### config.mk
export PLATFORM = ihp-sg13g2
export DESIGN_NAME = frame_serializer
export DESIGN_NICKNAME = d
export VERILOG_FILES = /design/src/rtl/frame_serializer.sv
export SDC_FILE = /design/constraint.sdc
export NUM_CORES = 1
export LEC_CHECK = 0
export ABC_AREA = 1
export BUFFER_PORTS_ARGS = -buffer_cell sg13g2_buf_2
export CAP_MARGIN = 20
export CORE_UTILIZATION = 45
export DETAILED_ROUTE_END_ITERATION = 12
export PLACE_DENSITY = 0.79
export SETUP_SLACK_MARGIN = 0.2
export SLEW_MARGIN = 20
export SYNTH_ARGS = -nofsm -noshare
export SYNTH_HDL_FRONTEND = slang
export SYNTH_SLANG_ARGS = --single-unit
### constraint.sdc
create_clock -name clk -period 1.8 [get_ports clk]
set_input_delay 0.36 -clock clk [delete_from_list [all_inputs] [get_ports clk]]
set_output_delay 0.36 -clock clk [all_outputs]
set_load 0.01 [all_outputs]
### src/rtl/frame_serializer.sv
// Parallel-to-serial frame source: LSB-first data bits, optional parity bit,
// inter-frame gap and a wrapping count of completed frames.
module frame_serializer #(
  parameter int unsigned DATA_W     = 8,
  parameter int unsigned PARITY_EN  = 1,
  parameter int unsigned ODD_PARITY = 0,
  parameter int unsigned GAP_CYCLES = 1,
  parameter int unsigned CNT_W      = 16
) (
  input  logic              clk,
  input  logic              rst_n,
  input  logic [DATA_W-1:0] in_data,
  input  logic              in_valid,
  output logic              in_ready,
  output logic              bit_out,
  output logic              bit_valid,
  output logic              bit_last,
  output logic              busy,
  output logic [CNT_W-1:0]  frame_cnt
);

  localparam int unsigned    BW      = $clog2(DATA_W);
  localparam logic [BW-1:0]  BIT_END = BW'(DATA_W - 1);
  localparam logic [BW-1:0]  BIT_ONE = BW'(1);
  localparam logic [3:0]     GAP_END = (GAP_CYCLES > 0) ? 4'(GAP_CYCLES - 1) : 4'd0;
  localparam logic           HAS_PAR = (PARITY_EN != 0);
  localparam logic           HAS_GAP = (GAP_CYCLES != 0);
  localparam logic           PAR_INV = (ODD_PARITY != 0);

  typedef enum logic [1:0] {IDLE, SHIFT, PARITY, GAP} state_t;

  state_t            state, state_nxt;
  logic [DATA_W-1:0] shreg, shreg_nxt;
  logic              par, par_nxt;
  logic [BW-1:0]     bit_cnt, bit_cnt_nxt;
  logic [3:0]        gap_cnt, gap_cnt_nxt;
  logic              out_nxt, valid_nxt, last_nxt;

  assign in_ready = (state == IDLE);
  assign busy     = (state != IDLE);

  always_ff @(posedge clk or negedge rst_n) begin
    if (!rst_n) begin
      state     <= IDLE;
      shreg     <= '0;
      par       <= 1'b0;
      bit_cnt   <= '0;
      gap_cnt   <= '0;
      bit_out   <= 1'b0;
      bit_valid <= 1'b0;
      bit_last  <= 1'b0;
      frame_cnt <= '0;
    end else begin
      state     <= state_nxt;
      shreg     <= shreg_nxt;
      par       <= par_nxt;
      bit_cnt   <= bit_cnt_nxt;
      gap_cnt   <= gap_cnt_nxt;
      bit_out   <= out_nxt;
      bit_valid <= valid_nxt;
      bit_last  <= last_nxt;
      if (bit_last) frame_cnt <= frame_cnt + CNT_W'(1);
    end
  end

  // Outputs are registered, so each bit is prepared one edge ahead: data bit 0
  // leaves on the accepting edge and shreg holds only the bits still to go.
  always_comb begin
    state_nxt   = state;
    shreg_nxt   = shreg;
    par_nxt     = par;
    bit_cnt_nxt = bit_cnt;
    gap_cnt_nxt = gap_cnt;
    out_nxt     = 1'b0;
    valid_nxt   = 1'b0;
    last_nxt    = 1'b0;
    unique case (state)
      IDLE: begin
        if (in_valid) begin
          state_nxt   = SHIFT;
          shreg_nxt   = in_data >> 1;
          par_nxt     = ^in_data ^ PAR_INV;
          bit_cnt_nxt = '0;
          out_nxt     = in_data[0];
          valid_nxt   = 1'b1;
        end
      end
      SHIFT: begin
        if (bit_cnt != BIT_END) begin
          bit_cnt_nxt = bit_cnt + BIT_ONE;
          shreg_nxt   = shreg >> 1;
          out_nxt     = shreg[0];
          valid_nxt   = 1'b1;
          last_nxt    = !HAS_PAR && (bit_cnt == BIT_END - BIT_ONE);
        end else begin
          bit_cnt_nxt = '0;
          gap_cnt_nxt = '0;
          if (HAS_PAR) begin
            state_nxt = PARITY;
            out_nxt   = par;
            valid_nxt = 1'b1;
            last_nxt  = 1'b1;
          end else if (HAS_GAP) begin
            state_nxt = GAP;
          end else begin
            state_nxt = IDLE;
          end
        end
      end
      PARITY: begin
        gap_cnt_nxt = '0;
        state_nxt   = HAS_GAP ? GAP : IDLE;
      end
      GAP: begin
        if (gap_cnt == GAP_END) state_nxt = IDLE;
        else gap_cnt_nxt = gap_cnt + 4'd1;
      end
    endcase
  end

endmodule

# Word level (Yosys, flattened, before mapping)
# Cells that the tools add are included.
[word_totals]
register_bits = 37
elab_cells = 52
[classes]
n_eq_ne = 9
muxes = 20
n_addsub = 3
reduce_logical = 11
[op_table]
columns = ["operator", "n"]
rows = [
  ["$add A16 B1 Y16 const B", 1],
  ["$mux W8", 2],
  ["$pmux W8 S2", 1],
  ["$pmux W4 S3", 1],
  ["$ne A2 B2 Y1 const B", 5],
  ["$reduce_and A3 Y1", 3],
  ["$mux W4", 2],
  ["$pmux W2 S4", 1],
  ["$reduce_xor A8 Y1", 1],
  ["$mux W2", 3],
  ["$mux W3", 2],
  ["$pmux W3 S2", 1],
  ["$mux W1", 5],
  ["$add A4 B1 Y4 const B", 1],
  ["$eq A2 B2 Y1 const B", 2],
  ["$logic_not A4 Y1", 1],
  ["$pmux W1 S2", 2],
  ["$reduce_and A2 Y1", 2],
  ["$reduce_bool A2 Y1", 2],
  ["$add A3 B1 Y3 const B", 1],
  ["$ne A3 B3 Y1 const B", 1],
  ["$reduce_bool A3 Y1", 1],
  ["$eq A2 B1 Y1 const B", 1],
  ["$logic_not A2 Y1", 1],
]

# Longest topological paths before layout
# Gate-level depths: netlist (run 1).
[depth]
ltp_word = 3
depth_mapped = 9

# Worst setup path after synthesis (run 1)
# Ideal clock, no wire load.
[synth_path]
path_kind = "reg2reg"
start = "reg frame_cnt[0]"
end = "reg frame_cnt[15]"
required_ps = 1680
arrival_ps = 1222
period_less_slack_ps = 1342
stages_incl_launch_ff = 9
n_path_buf = 0
path_slack_ps = 458
path_cell_list = "dfrbpq_1 nand3_1 nor3_2 nand4_1 nor3_2 nand3_1 nor3_2 nor2b_1 nor2_1"
[synth_via]
elab_chain_len = 1
[synth_lines]
columns = ["element", "line", "source"]
rows = [
  ["start: declaration", "19", "output logic [CNT_W-1:0] frame_cnt"],
  ["start signal: assignment", "62", "if (bit_last) frame_cnt <= frame_cnt + CNT_W'(1);"],
  ["$add A16 B1 Y16", "62", ""],
]
# No other way between the ends.
# A chain may end at the register's enable or synchronous reset.

==> results of run 1 <==
## state kept, by name (all words and copies together), names as in the netlist
signal	cells
gap_cnt	4
bit_last	1
bit_valid	1
par	1
state	2
shreg	7
bit_out	1
frame_cnt	16
bit_cnt	3
## what timing repair did
item	4_1_cts	5_1_grt
setup buffers	0	1
gates resized for setup	0	0
setup endpoints to repair	0	1
## logic make-up after synthesis
kind of cell,synth area share
compound gates,0.0887
xor+xnor,0.0832
simple gates,0.188
flops,0.594
buf+inv,0.0453
## power by group through the flow
| stage | registers [µW] | logic (µW) | clock network [µW] |
|---|---|---|---|
| 6_report | 1470 | 530 | 369 |
| 5_1_grt | 1480 | 606 | 423 |
| 4_1_cts | 1470 | 534 | 384 |
| 3_5_place_dp | 1480 | 534 | 0 |
| 3_3_place_gp | 1470 | 525 | 0 |
| 2_1_floorplan | 1470 | 358 | 0 |
## final cells by class
class / instances / area share
Clock buffer: 9 / 0.0379
Clock inverter: 4 / 0.00632
Inverter: 22 / 0.0348
Multi-Input combinational cell: 112 / 0.310
Sequential cell: 36 / 0.512
Timing Repair Buffer: 39 / 0.0990
## worst max-delay path, stage by stage (launching register included)
cell	delay, ns
dfrbpq_1	0.22
nand3_1	0.20
nor3_2	0.17
nand4_1	0.15
buf_2	0.12
nor3_2	0.13
nand4_1	0.19
nor3_1	0.14
nor2_1	0.06
## cell usage in the layout (no fill, tap or decap)
master | netlist | routed
xor2_1 | 5 | 5
nand2b_1 | 8 | 8
buf_4 | 0 | 9
inv_1 | 22 | 26
xnor2_1 | 12 | 12
nor2_1 | 16 | 16
buf_1 | 2 | 7
a21oi_1 | 10 | 10
nand4_1 | 3 | 3
o21ai_1 | 19 | 19
nor4_1 | 1 | 1
nor3_1 | 4 | 4
nand2_1 | 22 | 22
and2_1 | 1 | 1
nor3_2 | 3 | 3
buf_2 | 0 | 32
nor2b_1 | 1 | 1
dfrbpq_1 | 36 | 36
nand3_1 | 7 | 7
## metal layers
layer | GRT usage | share of wire | up-vias
Metal5 | 0 | 0 | -
Metal4 | 0 | 0.0079 | 0
Metal3 | 0.0879 | 0.48 | 12
Metal2 | 0.115 | 0.51 | 530
Metal1 | - | - | 686
## per-stage QoR
stage / std cells / hold WS, ns / cell area [µm²]
after floorplan: 172 / 0.265 / 2970
after global placement: 208 / 0.276 / 3280
after detailed placement: 208 / 0.279 / 3280
after CTS: 221 / 0.291 / 3440
after global routing: 222 / 0.312 / 3450
final: 222 / 0.288 / 3450
## cells in the mapped netlist (all sizes together), types with 2 or more instances
cell type,n,area share
o21ai,19,0.058
dfrbpq,36,0.59
xor2,5,0.024
buf,2,0.0049
nand2b,8,0.024
nand3,7,0.021
inv,22,0.040
a21oi,10,0.031
xnor2,12,0.059
nor2,16,0.039
nand2,22,0.054
nor3,7,0.029
nand4,3,0.011
## path summary, 6_finish.rpt
| check | startpoint | to | slack [ns] | cells after the start |
|---|---|---|---|---|
| setup / recovery | bit_last | frame_cnt[15] | 0.31 | 8 |
| hold / removal | shreg[1] | shreg[1] | 0.29 | 2 |
| setup reg to reg | bit_last | frame_cnt[15] | 0.31 | 8 |
| hold reg to reg | shreg[1] | shreg[1] | 0.29 | 2 |
| max in group asynchronous | rst_n | frame_cnt[2] | 0.92 | 3 |
| min in group asynchronous | rst_n | shreg[3] | 0.34 | 1 |
==> results.toml, run 1 <==
[clock_tree]
cts_tree = "done"
h-tree-depth = 3
cts_num_sinks = 36
insertion_delay_ns = 0.22
ctsHoldBuffers = 0
cts-buffers-inserted = 9
clkTransAtPathRegs_ns = 0.04
cts_buffer_depth = 2
cts-root-buf = "buf_4"

[setup_path]
critPathArrivalTime_ns = 1.59
cp-end-kind = "flip-flop"
crit_type = "flip-flop to flip-flop"
required_ns = 1.90
cp-start-kind = "flip-flop"
critPathMaxFanout = 4

[global_routing]
grtUsageTotal = 0.0500
grt_overflow = 0
antenna_found_initial = 0
grt_pass1_vias = 1286
grt_max_degree = 9
grt_pass1_wl_um = 7310

[pwr]
leakage_uw = 0.202
p_int_uw = 1790
netSwitchingPower_uw = 573
total_power_uw = 2360
peakVddDrop_mv = 5.75
power.density_mw_per_mm2 = 686
power_switching_share = 0.242
clock_power_share = 0.156
combPwrFrac = 0.224
sequentialPowerShare = 0.620

[run_status]
status = "completed"

[drt]
drtAntennaViolNets = 0
vias_per_cell = 5.53
drcViolationCount = 0
routed_wl_um = 4460
metal2Wirelength_um = 2280
dr_total_vias = 1228
wl_per_cell_um = 20.1
wl_metal4_um = 35
drtIter0Drc = 38
firstDrtPassIters = 4
wl_metal3_um = 2150

[floorplanning]
coreArea_mm2 = 0.00640
dieArea_mm2 = 0.0135
chipWidth_um = 116
ios = 32
n_tap_cell = 0
initial_core_util = 0.463
die_h_um = 116
num_rows = 21

[sta]
worstMarginPinSlew_ns = 0.288
drv_fanout = 0
finalSetupViolCount = 0
relSlewSlack = 0.885
period_share = 0.826
hold_violations = 0
drv_slew = 0
setup_tns_ns = 0
fin_skew_ns = 0.00376
fmax_ghz = 0.673
rsz0062_at_grt = "false"
period_needed_ns = 1.49
setup_ws_ns = 0.314

[synthesis]
synth.avg_cell_area_um2 = 17.2
synthCells = 172
synth-seq-cells = 36
ys_types = 17
synth_ff_type = "dfrbpq_1"
syn_nets = 183
yosys_warnings = 1
synth-seq-area-share = 0.594
synthesis.area_mm2 = 0.00297

[placed_design]
gp_congestion = 0.499
place_hpwl_um = 3420
pre_cts_slack_ns = 0.273
placement.io_buffers = 31

[cells_and_area]
fillCellCount = 365
drive_above_1_share = 0.198
final_util = 0.538
multi_input_area_mm2 = 0.00107
n_antenna_cell = 0
fin_nets = 231
area_delta_synth_final_pct = 16.1
seq_area_mm2 = 0.00176

[min_path]
hp-class = "flip-flop to flip-flop"

[job]
max-cap-violations = 0
Power figures use the tool's default switching activity.
==> inputs of run 2 (changes only) <==
--- a/config.mk
+++ b/config.mk
@@ -10,7 +10,7 @@
 export CAP_MARGIN = 20
 export CORE_UTILIZATION = 45
 export DETAILED_ROUTE_END_ITERATION = 12
-export PLACE_DENSITY = 0.79
+export PLACE_DENSITY = 0.82
 export SETUP_SLACK_MARGIN = 0.2
 export SLEW_MARGIN = 20
 export SYNTH_ARGS = -nofsm -noshare
==> constraint.sdc (replaced) <==
create_clock -name clk -period 1.3 [get_ports clk]
set_input_delay 0.26 -clock clk [delete_from_list [all_inputs] [get_ports clk]]
set_output_delay 0.26 -clock clk [all_outputs]
set_load 0.01 [all_outputs]
==> run 2 against run 1 <==
- register-to-register slack lost 0.21 ns
- sequential cell count stayed put
- wire length grew 12%
- non-clock buffer count increased by 17
- first-iteration DRC count is 82% higher
- cell count grew 7.7%
- count of clock-buffer cells in the layout unchanged
- die area stayed put
- maximum frequency is 24% higher
- sequential share of layout area shrank 2.1 points
- total power increased by 42%
- utilization rose by 2.5 points
- critical path type unchanged
- critical endpoint is now frame_cnt[11]
==> results.toml, run 2 (synthesis results as in run 1) <==
[setup_path]
critPathMaxFanout = 2
crit_chain = "nand3_1 > nor3_2 > nand4_1 > buf_1 > nor4_2 > buf_1 > xor2_1"
crit_path_top_delay_cell = "dfrbpq_2"
crit_buf_inv = 2
required_ns = 1.38
cp-start-kind = "flip-flop"
crit_top_cell = "buf_1"
crit_type = "flip-flop to flip-flop"
r2r-start = "frame_cnt[1]"
max_stage_delay_ns = 0.19
cp-end-kind = "flip-flop"
worstRegToRegCells = 7
critPathLaunch = "frame_cnt[1]"
ff2ff_setup_slack_ns = 0.10
critPathArrivalTime_ns = 1.28
regToRegEndpoint = "frame_cnt[11]"
path_delay_family = "simple AND/OR/NAND/NOR gates"

[sta]
worstMarginPinSlew_ns = 0.226
drv_fanout = 0
relSlewSlack = 0.910
period_needed_ns = 1.20
hold_violations = 0
fmax_ghz = 0.836
finalSetupViolCount = 0
fin_skew_ns = 0.00565
rsz0062_at_grt = "true"
drv_slew = 0
period_share = 0.920
setup_ws_ns = 0.103
hold_ws_ns = 0.224

[min_path]
min_delay_path_depth = 3
hold_start = "in_data[7]"
hp-class = "input port to flip-flop"
whs_endpoint = "shreg[6]"

[placed_design]
pre_cts_slack_ns = -0.0263
gp_congestion = 0.489
place_hpwl_um = 3630
placement.io_buffers = 31
place_inst = 214

[cells_and_area]
layout_commonest_cell = "dfrbpq_1"
mostFrequentLayoutCells = "dfrbpq_1, buf_2, inv_1, buf_1, nand2_1"
stdcell_count = 239
largest-register = "frame_cnt"
largest_registers = "frame_cnt: 16 flops, shreg: 7 flops, gap_cnt: 4 flops"
largest_reg_flops = 16
drive_above_1_share = 0.218
area_delta_synth_final_pct = 21.5
fin_nets = 248
n_antenna_cell = 0
final_util = 0.563

[floorplanning]
n_tap_cell = 0
dieArea_mm2 = 0.0135
die_h_um = 116
coreArea_mm2 = 0.00640
chipWidth_um = 116
num_rows = 21
ios = 32
initial_core_util = 0.463

[drt]
wl_per_cell_um = 20.9
drtIter0Drc = 69
routed_wl_um = 4980
drcViolationCount = 0
drtAntennaViolNets = 0
vias_per_cell = 5.33
firstDrtPassIters = 4
dr_total_vias = 1273

[pwr]
leakage_uw = 0.193
netSwitchingPower_uw = 823
clock_power_share = 0.152
power_switching_share = 0.245
peakVddDrop_mv = 5.98
sequentialPowerShare = 0.601
total_power_uw = 3360
p_int_uw = 2540
power.density_mw_per_mm2 = 933
combPwrFrac = 0.246

[clock_tree]
cts_num_sinks = 36
cts_buffer_depth = 2
cts-root-buf = "buf_4"
cts-buffers-inserted = 9
cts_tree = "done"
h-tree-depth = 3
clkTransAtPathRegs_ns = 0.04
insertion_delay_ns = 0.22

[job]
max-cap-violations = 0

[global_routing]
grt_overflow = 0
grtUsageTotal = 0.0536
grt_max_degree = 9
antenna_found_initial = 0
grt_pass1_wl_um = 7890
grt_pass1_vias = 1352

[run_status]
status = "completed"
run 2: repair_timing:
item	in CTS	in global routing
hold buffers	0	0
setup buffers	8	4
cloned	0	0
pin swaps	5	4
resized for setup	2	5
setup endpoints to repair	6	17
endpoints found under the hold margin	0	0
run 2: area by class of cell:
cell class                      count  area, µm²
Timing Repair Buffer               56        464
Fill cell                         359       2800
Multi-Input combinational cell    112       1100
Inverter                           22        120
Clock buffer                        9        131
Clock inverter                      4       21.8
Sequential cell                    36       1770
run 2: power by group through the flow:
stage	logic (µW)	registers [µW]	clock network [µW]
3_5_place_dp	785	2040	0
5_1_grt	947	2040	581
3_3_place_gp	758	2040	0
4_1_cts	816	2020	531
6_report	828	2020	513
2_1_floorplan	495	2040	0
run 2: tightest hold or removal path: cells and delay by family:
family | cells | cell delay (ns)
buffers and inverters | 2 | 0.09
AOI/OAI and AO/OA | 1 | 0.05
run 2: per-stage QoR:
step,area (µm²),TNS (ns)
final,3610,0
after global routing,3610,0
after CTS,3550,0
after detailed placement,3330,-0.0263
after global placement,3330,0
after floorplan,2970,-0.0111
run 2: routing by layer:
layer | part of all wire | vias up | global-route usage | routed length, µm
Metal5 | 0 | - | 0 | 0
Metal1 | - | 712 | - | -
Metal4 | 0.019 | 0 | 0 | 93
Metal3 | 0.44 | 17 | 0.0827 | 2200
Metal2 | 0.54 | 544 | 0.139 | 2690
run 2: worst max path at each step:
stage	slack (ns)	cells past startpoint	endpoint
after floorplan	-0.01	8	frame_cnt[15]
after global placement	0.05	8	frame_cnt[15]
after detailed placement	-0.03	7	frame_cnt[15]
after CTS	0.09	7	frame_cnt[13]
after global routing	0.004	8	frame_cnt[15]
final	0.10	7	frame_cnt[11]
==> inputs of run 3 (changes only) <==
--- a/config.mk
+++ b/config.mk
@@ -10,6 +10,8 @@
 export CAP_MARGIN = 20
 export CORE_UTILIZATION = 45
 export DETAILED_ROUTE_END_ITERATION = 12
+export GPL_ROUTABILITY_DRIVEN = 0
+export GPL_TIMING_DRIVEN = 0
 export PLACE_DENSITY = 0.82
 export SETUP_SLACK_MARGIN = 0.2
 export SLEW_MARGIN = 20
==> run 3 against run 2 <==
- sequential cell count unchanged
- die area unchanged
- final area is 2.3% higher
- first-iteration DRC count rose by 20%
- utilization up 1.3 points
- via count grew 3.9%
==> results.toml, run 3 (synthesis results as in run 1) <==
[sta]
finalSetupViolCount = 0
rsz0062_at_grt = "true"
period_needed_ns = 1.23
drv_slew = 0
relSlewSlack = 0.904
hold_violations = 0
drv_fanout = 0
period_share = 0.942
fmax_ghz = 0.816
worstMarginPinSlew_ns = 0.240
fin_skew_ns = 0.00733

[global_routing]
grt_pass1_vias = 1378
grtUsageTotal = 0.0567
grt_pass1_wl_um = 8440
grt_overflow = 0
grt_max_degree = 9
antenna_found_initial = 0

[setup_path]
required_ns = 1.40
crit_chain = "nand3_1 > nor3_2 > nand4_1 > buf_1 > buf_2 > nor4_2 > nand4_1 > a21oi_1"
crit_type = "flip-flop to flip-flop"
critPathMaxFanout = 3
crit_top_cell = "nand4_1"
critPathArrivalTime_ns = 1.33
cp-end-kind = "flip-flop"
cp-start-kind = "flip-flop"
max_stage_delay_ns = 0.19
worstRegToRegCells = 8
crit_path_top_delay_cell = "dfrbpq_2"

[drt]
vias_per_cell = 5.40
wl_metal4_um = 28
drcViolationCount = 0
firstDrtPassIters = 4
metal2Wirelength_um = 2910
wl_metal3_um = 2250
dr_total_vias = 1323
routed_wl_um = 5190
wl_per_cell_um = 21.2
drtIter0Drc = 83
drtAntennaViolNets = 0

[cells_and_area]
fillCellCount = 345
mostFrequentLayoutCells = "buf_2, dfrbpq_1, buf_1, inv_1"
largest_registers = "frame_cnt: 16 flops, shreg: 7 flops, gap_cnt: 4 flops"
drive_above_1_share = 0.265
largest-register = "frame_cnt"
largest_reg_flops = 16
area_delta_synth_final_pct = 24.3
layout_commonest_cell = "buf_2"
stdcell_count = 245
n_antenna_cell = 0
fin_nets = 251

[pwr]
combPwrFrac = 0.267
netSwitchingPower_uw = 890
clock_power_share = 0.157
sequentialPowerShare = 0.577
p_int_uw = 2640
leakage_uw = 0.190
total_power_uw = 3530
power_switching_share = 0.252
peakVddDrop_mv = 16.6
power.density_mw_per_mm2 = 957

[floorplanning]
chipWidth_um = 116
initial_core_util = 0.463
coreArea_mm2 = 0.00640
ios = 32
num_rows = 21
dieArea_mm2 = 0.0135
die_h_um = 116
n_tap_cell = 0

[clock_tree]
cts_buffer_depth = 2
cts_num_sinks = 36
cts-buffers-inserted = 9
ctsHoldBuffers = 0
clkTransAtPathRegs_ns = 0.04
h-tree-depth = 3
cts_tree = "done"
cts-root-buf = "buf_4"
insertion_delay_ns = 0.23

[min_path]
min_delay_path_depth = 3
hp-class = "input port to flip-flop"

[job]
max-cap-violations = 0

[placed_design]
place_hpwl_um = 3560
placement.io_buffers = 31
place_inst = 210

[run_status]
status = "completed"
run 3: critical path: cells and delay by family, from the launching register on:
| family | cells | cell delay [ns] |
|---|---|---|
| AND/OR/NAND/NOR | 5 | 0.63 |
| flip-flops | 1 | 0.19 |
| AO/OA/AOI/OAI | 1 | 0.08 |
| buffers and inverters | 2 | 0.20 |
run 3: what timing repair did:
item	in CTS	in global routing
pin swaps	8	10
gates resized for setup	8	14
endpoints found under the setup margin	12	16
setup buffers	10	9
run 3: layer usage:
metal	part of all wire	GRT usage	vias up
Metal5	0	0	-
Metal4	0.0054	0	0
Metal3	0.43	0.0848	6
Metal2	0.56	0.151	590
Metal1	-	-	727
run 3: final timing paths:
path / startpoint / endpoint / slack [ns]
max in group asynchronous: rst_n / shreg[4] / 0.50
min reg2reg: shreg[5] / shreg[5] / 0.29
min in group asynchronous: rst_n / shreg[5] / 0.24
max reg2reg: bit_last / frame_cnt[14] / 0.07
min: in_data[7] / shreg[6] / 0.22
max: bit_last / frame_cnt[14] / 0.07
run 3: power groups by stage:
stage / clock network, µW / registers (µW) / logic, µW
floorplan: 0 / 2040 / 495
global placement: 0 / 2040 / 719
detailed placement: 0 / 2050 / 773
CTS: 565 / 2020 / 834
global route: 608 / 2060 / 1070
finish: 552 / 2030 / 941
run 3: final cells by class:
type                    count  area (µm²)  share of cell area
flip-flops and latches     36        1770               0.481
multi-input cells         112        1110               0.301
repair buffers             57         490               0.133
clock buffers              12         152              0.0413
inverters                  22         123              0.0335
clock inverters             4        21.8             0.00591
plain buffers               2        16.3             0.00443
run 3: per-stage QoR:
stage	area (µm²)	setup WS [ns]	hold WS (ns)	utilization	TNS [ns]
floorplan	2970	-0.0111	0.265	-	-0.0111
global placement	3250	-0.130	0.269	0.508	-0.297
detailed placement	3300	-0.176	0.272	0.516	-0.494
CTS	3580	-0.0111	0.213	0.559	-0.0174
global route	3690	-0.0776	0.224	0.576	-0.180
finish	3690	0.0749	0.223	0.576	0
